<file path="config.mk">
export PLATFORM = asap7
export DESIGN_NAME = avst_pkt_gen
export DESIGN_NICKNAME = d
export VERILOG_FILES = /design/src/rtl/avst_pkt_gen.sv
export SDC_FILE = /design/constraint.sdc
export NUM_CORES = 1
export LEC_CHECK = 0
export BUFFER_PORTS_ARGS = -buffer_cell BUFx2_ASAP7_75t_R
export CAP_MARGIN = 20
export CORE_UTILIZATION = 30
export CORNER = TC
export DETAILED_ROUTE_END_ITERATION = 8
export GPL_TIMING_DRIVEN = 0
export SKIP_CTS_REPAIR_TIMING = 1
export SYNTH_ARGS = -nofsm -noshare
export SYNTH_HDL_FRONTEND = slang
export SYNTH_SLANG_ARGS = --single-unit
</file>
<file path="constraint.sdc">
# times in ps, capacitances in fF
create_clock -name clk -period 570 [get_ports clk]
set_input_delay 57 -clock clk [delete_from_list [all_inputs] [get_ports clk]]
set_output_delay 57 -clock clk [all_outputs]
set_load 1 [all_outputs]
</file>
<file path="src/rtl/avst_pkt_gen.sv">
// Avalon-ST packet generator: emits num_pkts framed packets of len bytes where
// byte k of packet p is (seed + p + k) mod 256, first byte in the top lane.
//
// Handshake: a word transfers on any cycle with src_vld_o & src_rdy_i. While
// src_vld_o is high and src_rdy_i is low, data/empty/sop/eop hold and vld stays up.
module avst_pkt_gen #(
    parameter int MAX_LEN    = 2048,
    parameter int IPG        = 0,
    parameter int DATA_WIDTH = 32
) (
    input  logic                                             clk,
    input  logic                                             rst,
    input  logic                                             cfg_start_i,
    input  logic [$clog2(MAX_LEN+1)-1:0]                     cfg_len_i,
    input  logic [15:0]                                      cfg_num_pkts_i,
    input  logic [7:0]                                       cfg_seed_i,
    output logic [DATA_WIDTH-1:0]                            src_data_o,
    output logic [(DATA_WIDTH > 8 ? $clog2(DATA_WIDTH/8) : 1)-1:0] src_empty_o,
    output logic                                             src_sop_o,
    output logic                                             src_eop_o,
    output logic                                             src_vld_o,
    input  logic                                             src_rdy_i,
    output logic                                             busy_o,
    output logic                                             done_o,
    output logic [15:0]                                      pkt_cnt_o,
    output logic [1:0]                                       state_o
);

    localparam int BPW     = DATA_WIDTH / 8;
    localparam int SHIFT   = $clog2(BPW);
    localparam int EMPTY_W = (BPW > 1) ? SHIFT : 1;
    localparam int LEN_W   = $clog2(MAX_LEN + 1);
    localparam int WCNT_W  = $clog2(MAX_LEN / BPW + 1);
    localparam int KW      = LEN_W + SHIFT + 1;
    localparam int GAP_W   = (IPG > 1) ? $clog2(IPG) : 1;

    typedef enum logic [1:0] {
        IDLE = 2'd0,
        SEND = 2'd1,
        GAP  = 2'd2,
        FIN  = 2'd3
    } state_t;

    state_t              state_q, state_d;
    logic [LEN_W-1:0]    len_q, len_d;
    logic [15:0]         num_q, num_d;
    logic [7:0]          seed_q, seed_d;
    logic [WCNT_W-1:0]   words_q, words_d;
    logic [WCNT_W-1:0]   word_q, word_d;
    logic                nil_q, nil_d;
    logic [15:0]         cnt_q, cnt_d;
    logic [GAP_W-1:0]    gap_q, gap_d;

    logic                vld, sop, eop, done, last_word;
    logic [LEN_W:0]      len_up;
    logic [LEN_W-1:0]    neg_len;
    logic [KW-1:0]       base, k;
    logic [DATA_WIDTH-1:0] data_w;

    assign len_up    = {1'b0, cfg_len_i} + (LEN_W+1)'(BPW - 1);
    assign last_word = (word_q == words_q - WCNT_W'(1));
    assign neg_len   = '0 - len_q;

    always_comb begin
        state_d   = state_q;
        len_d     = len_q;
        num_d     = num_q;
        seed_d    = seed_q;
        words_d   = words_q;
        word_d    = word_q;
        nil_d     = nil_q;
        cnt_d     = cnt_q;
        gap_d     = gap_q;
        vld       = 1'b0;
        sop       = 1'b0;
        eop       = 1'b0;
        done      = 1'b0;
        case (state_q)
            IDLE: begin
                if (cfg_start_i) begin
                    len_d   = cfg_len_i;
                    num_d   = cfg_num_pkts_i;
                    seed_d  = cfg_seed_i;
                    words_d = WCNT_W'(len_up >> SHIFT);
                    nil_d   = (cfg_len_i == '0) || (cfg_num_pkts_i == 16'd0);
                    cnt_d   = 16'd0;
                    word_d  = '0;
                    gap_d   = '0;
                    state_d = SEND;
                end
            end
            SEND: begin
                // An empty job spends one silent cycle here so done lands two cycles after start.
                if (nil_q) begin
                    state_d = FIN;
                end else begin
                    vld = 1'b1;
                    sop = (word_q == '0);
                    eop = last_word;
                    if (src_rdy_i) begin
                        if (last_word) begin
                            word_d = '0;
                            cnt_d  = cnt_q + 16'd1;
                            if (cnt_q + 16'd1 == num_q) begin
                                state_d = FIN;
                            end else if (IPG > 0) begin
                                gap_d   = '0;
                                state_d = GAP;
                            end
                        end else begin
                            word_d = word_q + WCNT_W'(1);
                        end
                    end
                end
            end
            GAP: begin
                if (gap_q == GAP_W'(IPG - 1)) begin
                    state_d = SEND;
                end else begin
                    gap_d = gap_q + GAP_W'(1);
                end
            end
            FIN: begin
                done    = 1'b1;
                state_d = IDLE;
            end
            default: state_d = IDLE;
        endcase
    end

    // Lanes past len on the eop word, and every lane while vld is low, read as zero.
    always_comb begin
        data_w = '0;
        k      = '0;
        base   = KW'(word_q) << SHIFT;
        for (int l = 0; l < BPW; l++) begin
            k = base + KW'(l);
            if (vld && (k < KW'(len_q))) begin
                data_w[DATA_WIDTH-1-8*l -: 8] = seed_q + cnt_q[7:0] + k[7:0];
            end
        end
    end

    always_ff @(posedge clk or posedge rst) begin
        if (rst) begin
            state_q <= IDLE;
            len_q   <= '0;
            num_q   <= 16'd0;
            seed_q  <= 8'd0;
            words_q <= '0;
            word_q  <= '0;
            nil_q   <= 1'b0;
            cnt_q   <= 16'd0;
            gap_q   <= '0;
        end else begin
            state_q <= state_d;
            len_q   <= len_d;
            num_q   <= num_d;
            seed_q  <= seed_d;
            words_q <= words_d;
            word_q  <= word_d;
            nil_q   <= nil_d;
            cnt_q   <= cnt_d;
            gap_q   <= gap_d;
        end
    end

    assign src_data_o  = data_w;
    assign src_empty_o = (vld && eop) ? neg_len[EMPTY_W-1:0] : '0;
    assign src_sop_o   = sop;
    assign src_eop_o   = eop;
    assign src_vld_o   = vld;
    assign busy_o      = (state_q == SEND) || (state_q == GAP);
    assign done_o      = done;
    assign pkt_cnt_o   = cnt_q;
    assign state_o     = state_q;

endmodule

</file>
After elaboration in Yosys (flattened, before gate mapping)

Index checks and enable logic that the tools add are counted.

$add $sub $neg: 14
Magnitude comparators: 4
Equality and inequality tests: 13
Muxes and demuxes: 32
Reduce and logical (&&, ||, !) cells: 18

Operators by type and width:

| operator                                           | number |
|---|---|
| two-way mux 16 bit                                 | 4 |
| adder 8 bit                                        | 5 |
| two-way mux 10 bit                                 | 4 |
| less-than comparator 13 x 12 -> 1 bit              | 3 |
| two-way mux 8 bit                                  | 4 |
| one-hot mux 16 bit (2 select lines)                | 1 |
| adder 12 x 2 -> 13 bit, second input constant      | 2 |
| one-hot mux 10 bit (2 select lines)                | 1 |
| adder 16 x 1 -> 16 bit, second input constant      | 1 |
| equality test 16 bit                               | 1 |
| logical NOT 16 bit                                 | 1 |
| two-way mux 2 bit                                  | 7 |
| adder 12 x 1 -> 13 bit, second input constant      | 1 |
| adder 12 x 2 -> 12 bit, second input constant      | 1 |
| logical NOT 12 bit                                 | 1 |
| less-than comparator 12 bit                        | 1 |
| adder 10 x 1 -> 10 bit, second input constant      | 1 |
| equality test 10 bit                               | 1 |
| logical NOT 10 bit                                 | 1 |
| inequality test 2 bit, second input constant       | 5 |
| AND reduction 5 bit                                | 2 |
| subtractor 10 x 1 -> 10 bit, second input constant | 1 |
| two-way mux 1 bit                                  | 9 |
| inequality test 3 bit, second input constant       | 3 |
| other kinds (12)                                   | 20 |

Register bits after elaboration: 76
Bits of input ports: 40
Word-level logic and storage cells: 90

Longest topological paths before layout

Gate-level depths: netlist of the first run.

Word-level depth: 7
Depth in mapped cells: 12

Worst setup path after synthesis of the first run

Ideal clock, no wire load.

Path type: reg-to-output
Start point: register cnt_q[0] (netlist: pkt_cnt_o[0])
End point: output src_data_o[15]
Data arrival time: 413.8 ps
Path slack: 99.2 ps
Stages on the path, launching flop included: 13
Path buffers: 1
Path through: DFFASRHQNx1 > BUFx2 > NOR2x1 > FAx1 > XNOR2x2 > XNOR2x2 > INVx1 > FAx1 > INVx1 > AO32x1 > AO32x1 > XOR2x2 > AND2x2

Longest elaborated chain between the ends: 3

Ends and longest elaborated chain:

| item                      | RTL line | RTL |
|---|---|---|
| start: declaration        | 51       | `logic [15:0] cnt_q, cnt_d;` |
| start signal: assignment  | 163      | `cnt_q <= cnt_d;` |
| adder 8 bit (2 in series) | 139      | `data_w[DATA_WIDTH-1-8*l -: 8] = seed_q + cnt_q[7:0] + k[7:0];` |
| two-way mux 8 bit         | 138      | `if (vld && (k < KW'(len_q))) begin` |
| end: declaration          | 17       | `output logic [DATA_WIDTH-1:0] src_data_o,` |

Every way passes these cells.

Worst setup path after layout of the first run

Start point: register cnt_q[0] (netlist: pkt_cnt_o[0])
End point: output src_data_o[23]

The elaborated chain is that of the path after synthesis.

==> flow_summary.ini, run 1 <==
[finish]
nets = 901
fin_cells = 990
finalInstanceArea_sq_um = 108
antenna_cells = 0
area_delta_synth_final_pct = 19.4
fillers = 1513
final_layout_size_suffix_gt1_share_pct = 46.6
fin_util_pct = 36.1

[global_routing]
grt-ovfl-total = 0
grt_start_max_net_pins = 31
grtUsageTotal_pct = 6.84
grt_pass1_wl_um = 3210
grt_pass1_vias = 5960

[synth]
ys.warnings.count = 1
synth_seq_cells = 76
syn_avg_cell_area_sq_um = 0.137
yosysUniqueCellTypes = 42
ys.flop_type = DFFASRHQNx1
synthArstFlopShare_pct = 100
synthCells = 662
ys_seq_area_share_pct = 31.8
netlist_area_sq_um = 90.5

[sta]
skew_ps = 4.30
maxSlewViolCount = 0
whs_ps = 8.04
worst_pin_slew_ps = 108
finalHoldViolations = 0
finalSetupViolCount = 0
setup_slack_ps = 18.5
finalCritPeriodShare_pct = 96.7
maxSlewHeadroom_pct = 66.1
finalCriticalPeriod_ps = 551
max_freq_mhz = 1810
fin_tns_setup_ps = 0

[cts]
htreeDepth = 3
root_buffer = BUFx4
cts_buffer_depth = 2
clk_latency_ps = 65
cts_tree = built
cts_buffers = 9
clkSlewWorstSetupHoldPaths_ps = 27
cts_sinks = 76

[placement]
placed_area_sq_um = 105
dp_hpwl_um = 1670
pre_cts_ws_ps = 28.1
gp_congestion = 0.542
numPortBuffers = 96
dp.cells = 963

[worst_setup_path]
cp_slowest_stage_delay_ps = 68
crit_family = XOR/XNOR gates
critPathBufInv = 2
required_ps = 513
path_class = register to primary output
path_max_fanout = 5
endpoint_kind = primary output
arrival_ps = 494
cp_slowest_cell = DFFASRHQNx1
crit_chain = BUFx6f > NOR2x1 > FAx1 > MAJx2 > MAJx2 > XNOR2x2 > XNOR2x2 > AO32x1 > AO32x1 > XOR2x2 > AND2x2 > BUFx2
cp-start-kind = register

[detailed_routing]
drc_errors = 0
ant_nets = 0
vias = 6747
drt-total-wl_um = 2110
drt_pass1_iterations = 4
drt_iter0_markers = 170
post_drt_wl_per_cell_um = 2.13
vias_per_cell = 6.82

[pwr]
ir_worst_vdd_v = 0.00288
p_leak_nw = 83.7
power.total_mw = 1.19
power_density_mw_per_mm2 = 11000

[die]
die_h_um = 19.4
die_area_sq_um = 375
die_w_um = 19.4
initial_core_util_pct = 30.2
num_rows = 64
ios = 97
core_area_sq_um = 300

[worst_hold_path]
hp-class = primary input to asynchronous set/reset pin

[job]
max-cap-violations = 0

[outcome]
status = complete, no violations
[cell type report]
type | instances | area (sq um) | share of cell area (%)
Clock buffer | 12 | 1.37 | 1.27
Multi-Input combinational cell | 491 | 56.2 | 51.9
Inverter | 56 | 2.54 | 2.35
Timing Repair Buffer | 109 | 8.60 | 7.96
Buffer | 38 | 3.19 | 2.95
Tap cell | 128 | 3.73 | 3.45
Sequential cell | 76 | 28.8 | 26.6
Clock inverter | 4 | 0.379 | 0.351
Tie cell | 76 | 3.32 | 3.07
[layout by cell type (no fill, tap or decap), types with 3 or more instances in the layout]
| cell type | count |
|---|---|
| AO32x1 | 9 |
| AND2x2 | 30 |
| OA211x2 | 7 |
| XNOR2x2 | 63 |
| NOR2x1 | 33 |
| TIEHIx1 | 76 |
| XOR2x2 | 20 |
| BUFx6f | 5 |
| AND5x2 | 3 |
| AO22x1 | 10 |
| AND5x1 | 3 |
| OR5x1 | 8 |
| BUFx3 | 15 |
| NAND2x1 | 53 |
| AND3x1 | 31 |
| INVx2 | 4 |
| AOI21x1 | 12 |
| OA21x2 | 58 |
| OR4x1 | 8 |
| MAJx2 | 15 |
| BUFx4 | 9 |
| INVx1 | 51 |
| OR2x2 | 20 |
| AO21x1 | 39 |
| FAx1 | 4 |
| DFFASRHQNx1 | 76 |
| OA31x2 | 9 |
| OR3x1 | 20 |
| OA221x2 | 3 |
| BUFx2 | 126 |
| AND4x1 | 9 |
| OAI21x1 | 10 |
[report_power, final]
group	switching (mW)	internal (mW)	total, mW
registers	0.0594	0.218	0.277
clock network	0.0608	0.0472	0.108
logic	0.360	0.444	0.804
total	0.480	0.708	1.19
[sequential cells by signal, indices dropped and copies added (netlist names)]
name / flops
gap_q: 1
len_q: 12
nil_q: 1
num_q: 16
pkt_cnt_o: 16
seed_q: 8
state_o: 2
word_q: 10
words_q: 10
[metal layers]
layer / vias to the layer above / global-route usage [%] / share of wire [%] / wire length [um]
M2: 3801 / 16.1 / 42 / 878
M6: 0 / 0 / 0 / 0
M5: 0 / 2.03 / 3.5 / 73
M1: 2572 / - / - / -
M3: 315 / 13.2 / 47 / 984
M4: 59 / 2.11 / 8.2 / 173
M7: - / 0 / 0 / 0
[worst paths after layout]
path                                           from                       end  slack [ps]  cells after the start
setup / recovery           pkt_cnt_o[0]$_DFFE_PP0P_            src_data_o[23]          19                     12
hold / removal                                  rst     seed_q[7]$_DFFE_PP0P_           8                      2
setup reg to reg              word_q[2]$_DFFE_PP0P_  pkt_cnt_o[2]$_DFFE_PP0P_         146                     10
hold reg to reg                   nil_q$_DFFE_PP0P_         nil_q$_DFFE_PP0P_          56                      1
max in group asynchronous                       rst      num_q[2]$_DFFE_PP0P_         477                      3
min in group clk                      cfg_seed_i[4]     seed_q[4]$_DFFE_PP0P_          10                      2
[cells in the mapped netlist (all sizes together), types with 9 or more instances]
cell,instances,area (sq um)
AND3,31,2.71
NOR2,35,3.12
XOR2,20,3.21
AO32,9,1.05
OA31,9,1.97
AO21,40,3.51
OR2,20,1.75
OAI21,10,1.17
INV,56,2.49
OR5,9,1.06
XNOR2,64,10.3
OA21,58,5.92
BUF,38,3.06
NAND2,53,4.64
DFFASRHQN,76,28.8
MAJ,15,1.97
AO22,10,1.31
AND4,9,0.919
AND2,30,2.62
OR3,20,1.75
AOI21,12,1.40
[logic make-up after synthesis]
| logic type | share of synthesized area (%) |
|---|---|
| xor gates and xnor gates | 14.9 |
| buffers and inverters | 6.14 |
| AOI/OAI and AO/OA | 20.9 |
| other | 0.0483 |
| and+or+nand+nor | 23.1 |
| DFF | 31.8 |
| adders and majority gates | 3.08 |
Power figures use the tool's default switching activity.
==> run 2: changes to the inputs <==
Settings changed: GPL_ROUTABILITY_DRIVEN set to 0, MAX_ROUTING_LAYER set to M5.
==> run 2 against run 1 <==
Effect of this change: combinational power is essentially flat; design area unchanged; via count shrank 1.0%; utilization did not move; global-route usage up 2.1 points; clock power about the same; first-iteration DRC count is 15% lower; maximum frequency shrank 0.30%; critical path depth unchanged; largest power group unchanged; highest routed layer unchanged.
==> flow_summary.ini, run 2 (synthesis results as in run 1) <==
[sta]
fin_tns_setup_ps = 0
skew_ps = 4.55
finalSetupViolCount = 0
worst_pin_slew_ps = 109
max_freq_mhz = 1810
finalCriticalPeriod_ps = 553
finalHoldViolations = 0
maxSlewViolCount = 0
maxSlewHeadroom_pct = 65.9
finalCritPeriodShare_pct = 97.0
setup_slack_ps = 16.9

[worst_setup_path]
path_max_fanout = 5
crit_start = pkt_cnt_o[0]$_DFFE_PP0P_
cp_slowest_stage_delay_ps = 68
required_ps = 513
timing.rr.start = word_q[2]$_DFFE_PP0P_
arrival_ps = 496
cp_slowest_cell = DFFASRHQNx1
endpoint_kind = primary output
cp-start-kind = register
crit_chain = BUFx6f > NOR2x1 > FAx1 > MAJx2 > MAJx2 > XNOR2x2 > XNOR2x2 > AO32x1 > AO32x1 > XOR2x2 > AND2x2 > BUFx2
regToRegSetupSlack_ps = 145
path_class = register to primary output

[die]
die_w_um = 19.4
num_rows = 64
die_h_um = 19.4
initial_core_util_pct = 30.2
core_area_sq_um = 300
ios = 97
die_area_sq_um = 375

[detailed_routing]
drt-total-wl_um = 2100
drc_errors = 0
ant_nets = 0
drt_pass1_iterations = 4
vias_per_cell = 6.74
wl_m4_um = 166
vias = 6677
drt_iter0_markers = 144
post_drt_wl_per_cell_um = 2.12
m2_length_um = 892
route.m3.wl_um = 973

[finish]
final_layout_size_suffix_gt1_share_pct = 46.6
seqCellArea_sq_um = 28.8
nets = 901
fillers = 1513
antenna_cells = 0
mostFrequentLayoutCell = BUFx2
area_delta_synth_final_pct = 19.4
multi_input_area_sq_um = 56.2
layout_common_cells = BUFx2 (126), DFFASRHQNx1 (76), TIEHIx1 (76)

[cts]
htreeDepth = 3
root_buffer = BUFx4
cts_buffer_depth = 2
clk_latency_ps = 66
cts_tree = built
cts_sinks = 76
clkSlewWorstSetupHoldPaths_ps = 27
cts_buffers = 9

[worst_hold_path]
hp-class = primary input to asynchronous set/reset pin

[pwr]
power.total_mw = 1.19
p_leak_nw = 83.7
ir_worst_vdd_v = 0.00289
power_density_mw_per_mm2 = 11000

[global_routing]
grt_start_max_net_pins = 31
grtUsageTotal_pct = 8.89
grt_pass1_wl_um = 3210
grt-ovfl-total = 0
grt_pass1_vias = 5961

[job]
max-cap-violations = 0

[placement]
dp_hpwl_um = 1670
numPortBuffers = 96
pre_cts_ws_ps = 28.0

[outcome]
status = complete, no violations
==> run 2: cell counts in the layout (fill, tap and decap cells not counted) <==
No cell type changed its count.
==> run 2: critical path: cells and delay by family, from the launching register on <==
| kind | cells | cell delay (ps) |
|---|---|---|
| buf+inv | 2 | 43 |
| xor+xnor | 3 | 114 |
| fa+ha+maj | 3 | 93 |
| flops | 1 | 68 |
| compound gates | 2 | 74 |
| simple gates | 2 | 35 |
==> run 2: per-layer routing <==
| layer | part of all wire (%) | vias up | global-route usage [%] |
|---|---|---|---|
| M7 | 0 | - | - |
| M6 | 0 | 0 | - |
| M5 | 3.3 | 0 | 1.73 |
| M4 | 7.9 | 57 | 2.20 |
| M3 | 46 | 287 | 13.1 |
| M2 | 42 | 3761 | 16.4 |
| M1 | - | 2572 | - |
==> run 2: through the flow <==
step	area (sq um)	utilization, %	cells	hold slack [ps]
2_1_floorplan	93.8	-	737	55.1
3_3_place_gp	105	34.9	961	57.5
3_5_place_dp	105	35.1	963	57.8
4_1_cts	107	35.7	979	7.53
5_1_grt	108	36.1	990	4.02
6_report	108	36.1	990	7.42
==> run 2: report_power, final <==
group          internal (mW)  leakage [nW]  switching, mW
clock                 0.0472          2.15         0.0609
combinational          0.444          68.4          0.360
sequential             0.218          13.1         0.0594
==> run 2: cell type report <==
type | count | share of cell area, %
inverter | 56 | 2.35
sequential | 76 | 26.6
buffer | 38 | 2.95
timing repair buffer | 109 | 7.96
clock inverter | 4 | 0.351
tap | 128 | 3.45
clock buffer | 12 | 1.27
multi-input combinational | 491 | 51.9
tie | 76 | 3.07
==> run 2: worst paths after layout <==
check	to	cells past startpoint
setup / recovery	src_data_o[23]	12
max in group asynchronous	num_q[1]$_DFFE_PP0P_	3
setup reg to reg	pkt_cnt_o[2]$_DFFE_PP0P_	10
min in group clk	seed_q[4]$_DFFE_PP0P_	2
hold / removal	seed_q[7]$_DFFE_PP0P_	2
hold reg to reg	nil_q$_DFFE_PP0P_	1
==> run 3: changes to the inputs <==
Clock period 570 ps to 660 ps, I/O delays scaled along.
==> run 3 against run 2 <==
Effect of this change: count of clock-buffer cells in the layout did not move; critical path depth fell by 1; sequential power fell by 13%; clock skew about the same; first-iteration DRC count rose by 13%; register-to-register slack better by 89 ps; combinational power down 16%; sequential share of layout area increased by 0.29 points; setup slack improved by 32 ps; routed wire length shrank 0.24%; non-clock buffer count fell by 11; die area did not move; critical path type unchanged; largest cell class unchanged.
==> flow_summary.ini, run 3 (synthesis results as in run 1) <==
[outcome]
status = complete, no violations

[sta]
maxSlewViolCount = 0
skew_ps = 4.55
rsz0062_at_grt = no
whs_ps = 15.8
max_freq_mhz = 1640
finalCriticalPeriod_ps = 611
worst_pin_slew_ps = 132
maxSlewHeadroom_pct = 58.6
finalCritPeriodShare_pct = 92.6
finalSetupViolCount = 0
finalHoldViolations = 0
fin_tns_setup_ps = 0

[placement]
placed_area_sq_um = 105
dp_hpwl_um = 1670
numPortBuffers = 96

[finish]
layout_common_cells = BUFx2 (127), DFFASRHQNx1 (76), TIEHIx1 (76)
antenna_cells = 0
final_layout_size_suffix_gt1_share_pct = 45.6
area_delta_synth_final_pct = 18.1
finalInstanceArea_sq_um = 107
mostFrequentLayoutCell = BUFx2
nets = 890

[detailed_routing]
post_drt_wl_per_cell_um = 2.14
drc_errors = 0
drt_iter0_markers = 163
drt_pass1_iterations = 4
vias = 6643
ant_nets = 0
vias_per_cell = 6.79
drt-total-wl_um = 2100

[pwr]
clock_power_share_pct = 9.2
internal_power_mw = 0.600
combPwrFrac_pct = 67.1
switching_share_pct = 40.6
p_leak_nw = 81.6
ir_worst_vdd_v = 0.00235
pwr-share-seq_pct = 23.7
power_density_mw_per_mm2 = 9460
p_switching_mw = 0.411

[die]
die_h_um = 19.4
initial_core_util_pct = 30.2
core_area_sq_um = 300
ios = 97
die_w_um = 19.4
num_rows = 64
die_area_sq_um = 375

[cts]
cts_tree = built
cts_sinks = 76
cts_buffers = 9
root_buffer = BUFx4
cts_buffer_depth = 2
htreeDepth = 3
clk_latency_ps = 66
clkSlewWorstSetupHoldPaths_ps = 27

[worst_setup_path]
cp-start-kind = register
r2r-end = pkt_cnt_o[2]$_DFFE_PP0P_
cp.depth = 11
regToRegSetupSlack_ps = 234
path_class = register to primary output
endpoint_kind = primary output
cp_slowest_stage_delay_ps = 107
path_max_fanout = 10
crit_family = adder cells
timing.rr.start = word_q[2]$_DFFE_PP0P_
cp_slowest_cell = FAx1
required_ps = 594
reg2reg_depth = 10
critPathBufInv = 3
arrival_ps = 545
crit_chain = BUFx2 > NOR2x1 > FAx1 > NAND2x1 > FAx1 > INVx1 > AO32x1 > AO32x1 > XOR2x2 > AND2x2 > BUFx2

[global_routing]
grt_start_max_net_pins = 31
grtUsageTotal_pct = 8.89
grt_pass1_wl_um = 3210
grt_pass1_vias = 5961
grt-ovfl-total = 0

[job]
max-cap-violations = 0

[worst_hold_path]
hp-class = primary input to asynchronous set/reset pin
run 3: metrics by stage:
step	setup slack, ps	power (mW)	utilization (%)	std cells
after detailed placement	109	0.927	35.1	963
final	48.5	1.01	35.7	979
after CTS	32.4	1.02	35.7	979
after global placement	112	0.922	34.9	961
after global routing	13.8	1.06	35.7	979
after floorplan	180	0.802	-	737
run 3: worst max-delay path by stage:
stage / from / end / slack (ps)
after floorplan: pkt_cnt_o[0]$_DFFE_PP0P_ / src_data_o[15] / 180
after global placement: pkt_cnt_o[0]$_DFFE_PP0P_ / src_data_o[7] / 112
after detailed placement: pkt_cnt_o[0]$_DFFE_PP0P_ / src_data_o[7] / 109
after CTS: pkt_cnt_o[0]$_DFFE_PP0P_ / src_data_o[7] / 32
after global routing: pkt_cnt_o[0]$_DFFE_PP0P_ / src_data_o[7] / 14
final: pkt_cnt_o[0]$_DFFE_PP0P_ / src_data_o[7] / 49
run 3: power by group through the flow:
| stage | combinational, mW | clock, mW | sequential, mW |
|---|---|---|---|
| floorplan | 0.568 | 0 | 0.234 |
| global placement | 0.678 | 0 | 0.244 |
| detailed placement | 0.683 | 0 | 0.244 |
| CTS | 0.684 | 0.0944 | 0.240 |
| global route | 0.714 | 0.0986 | 0.244 |
| finish | 0.679 | 0.0933 | 0.240 |
run 3: area by class of cell:
type / instances / area, sq um
repair buffers: 98 / 7.64
clock inverters: 4 / 0.379
plain buffers: 38 / 3.06
flip-flops and latches: 76 / 28.8
inverters: 56 / 2.51
tie cells: 76 / 3.32
fillers: 1509 / 193
clock buffers: 12 / 1.37
multi-input cells: 491 / 56.1
well taps: 128 / 3.73
run 3: worst register-to-register path, delay by kind of cell (launching register included):
kind	cells	stage delay, ps
DFF	1	58
buffers and inverters	3	123
AOI/OAI and AO/OA	3	54
and+or+nand+nor	4	177
run 3: per-layer routing:
| metal | vias up | GRT usage, % | wire length [um] |
|---|---|---|---|
| M7 | - | - | 0 |
| M3 | 302 | 13.1 | 968 |
| M2 | 3731 | 16.4 | 886 |
| M6 | 0 | - | 0 |
| M1 | 2550 | - | - |
| M4 | 60 | 2.20 | 171 |
| M5 | 0 | 1.73 | 71 |
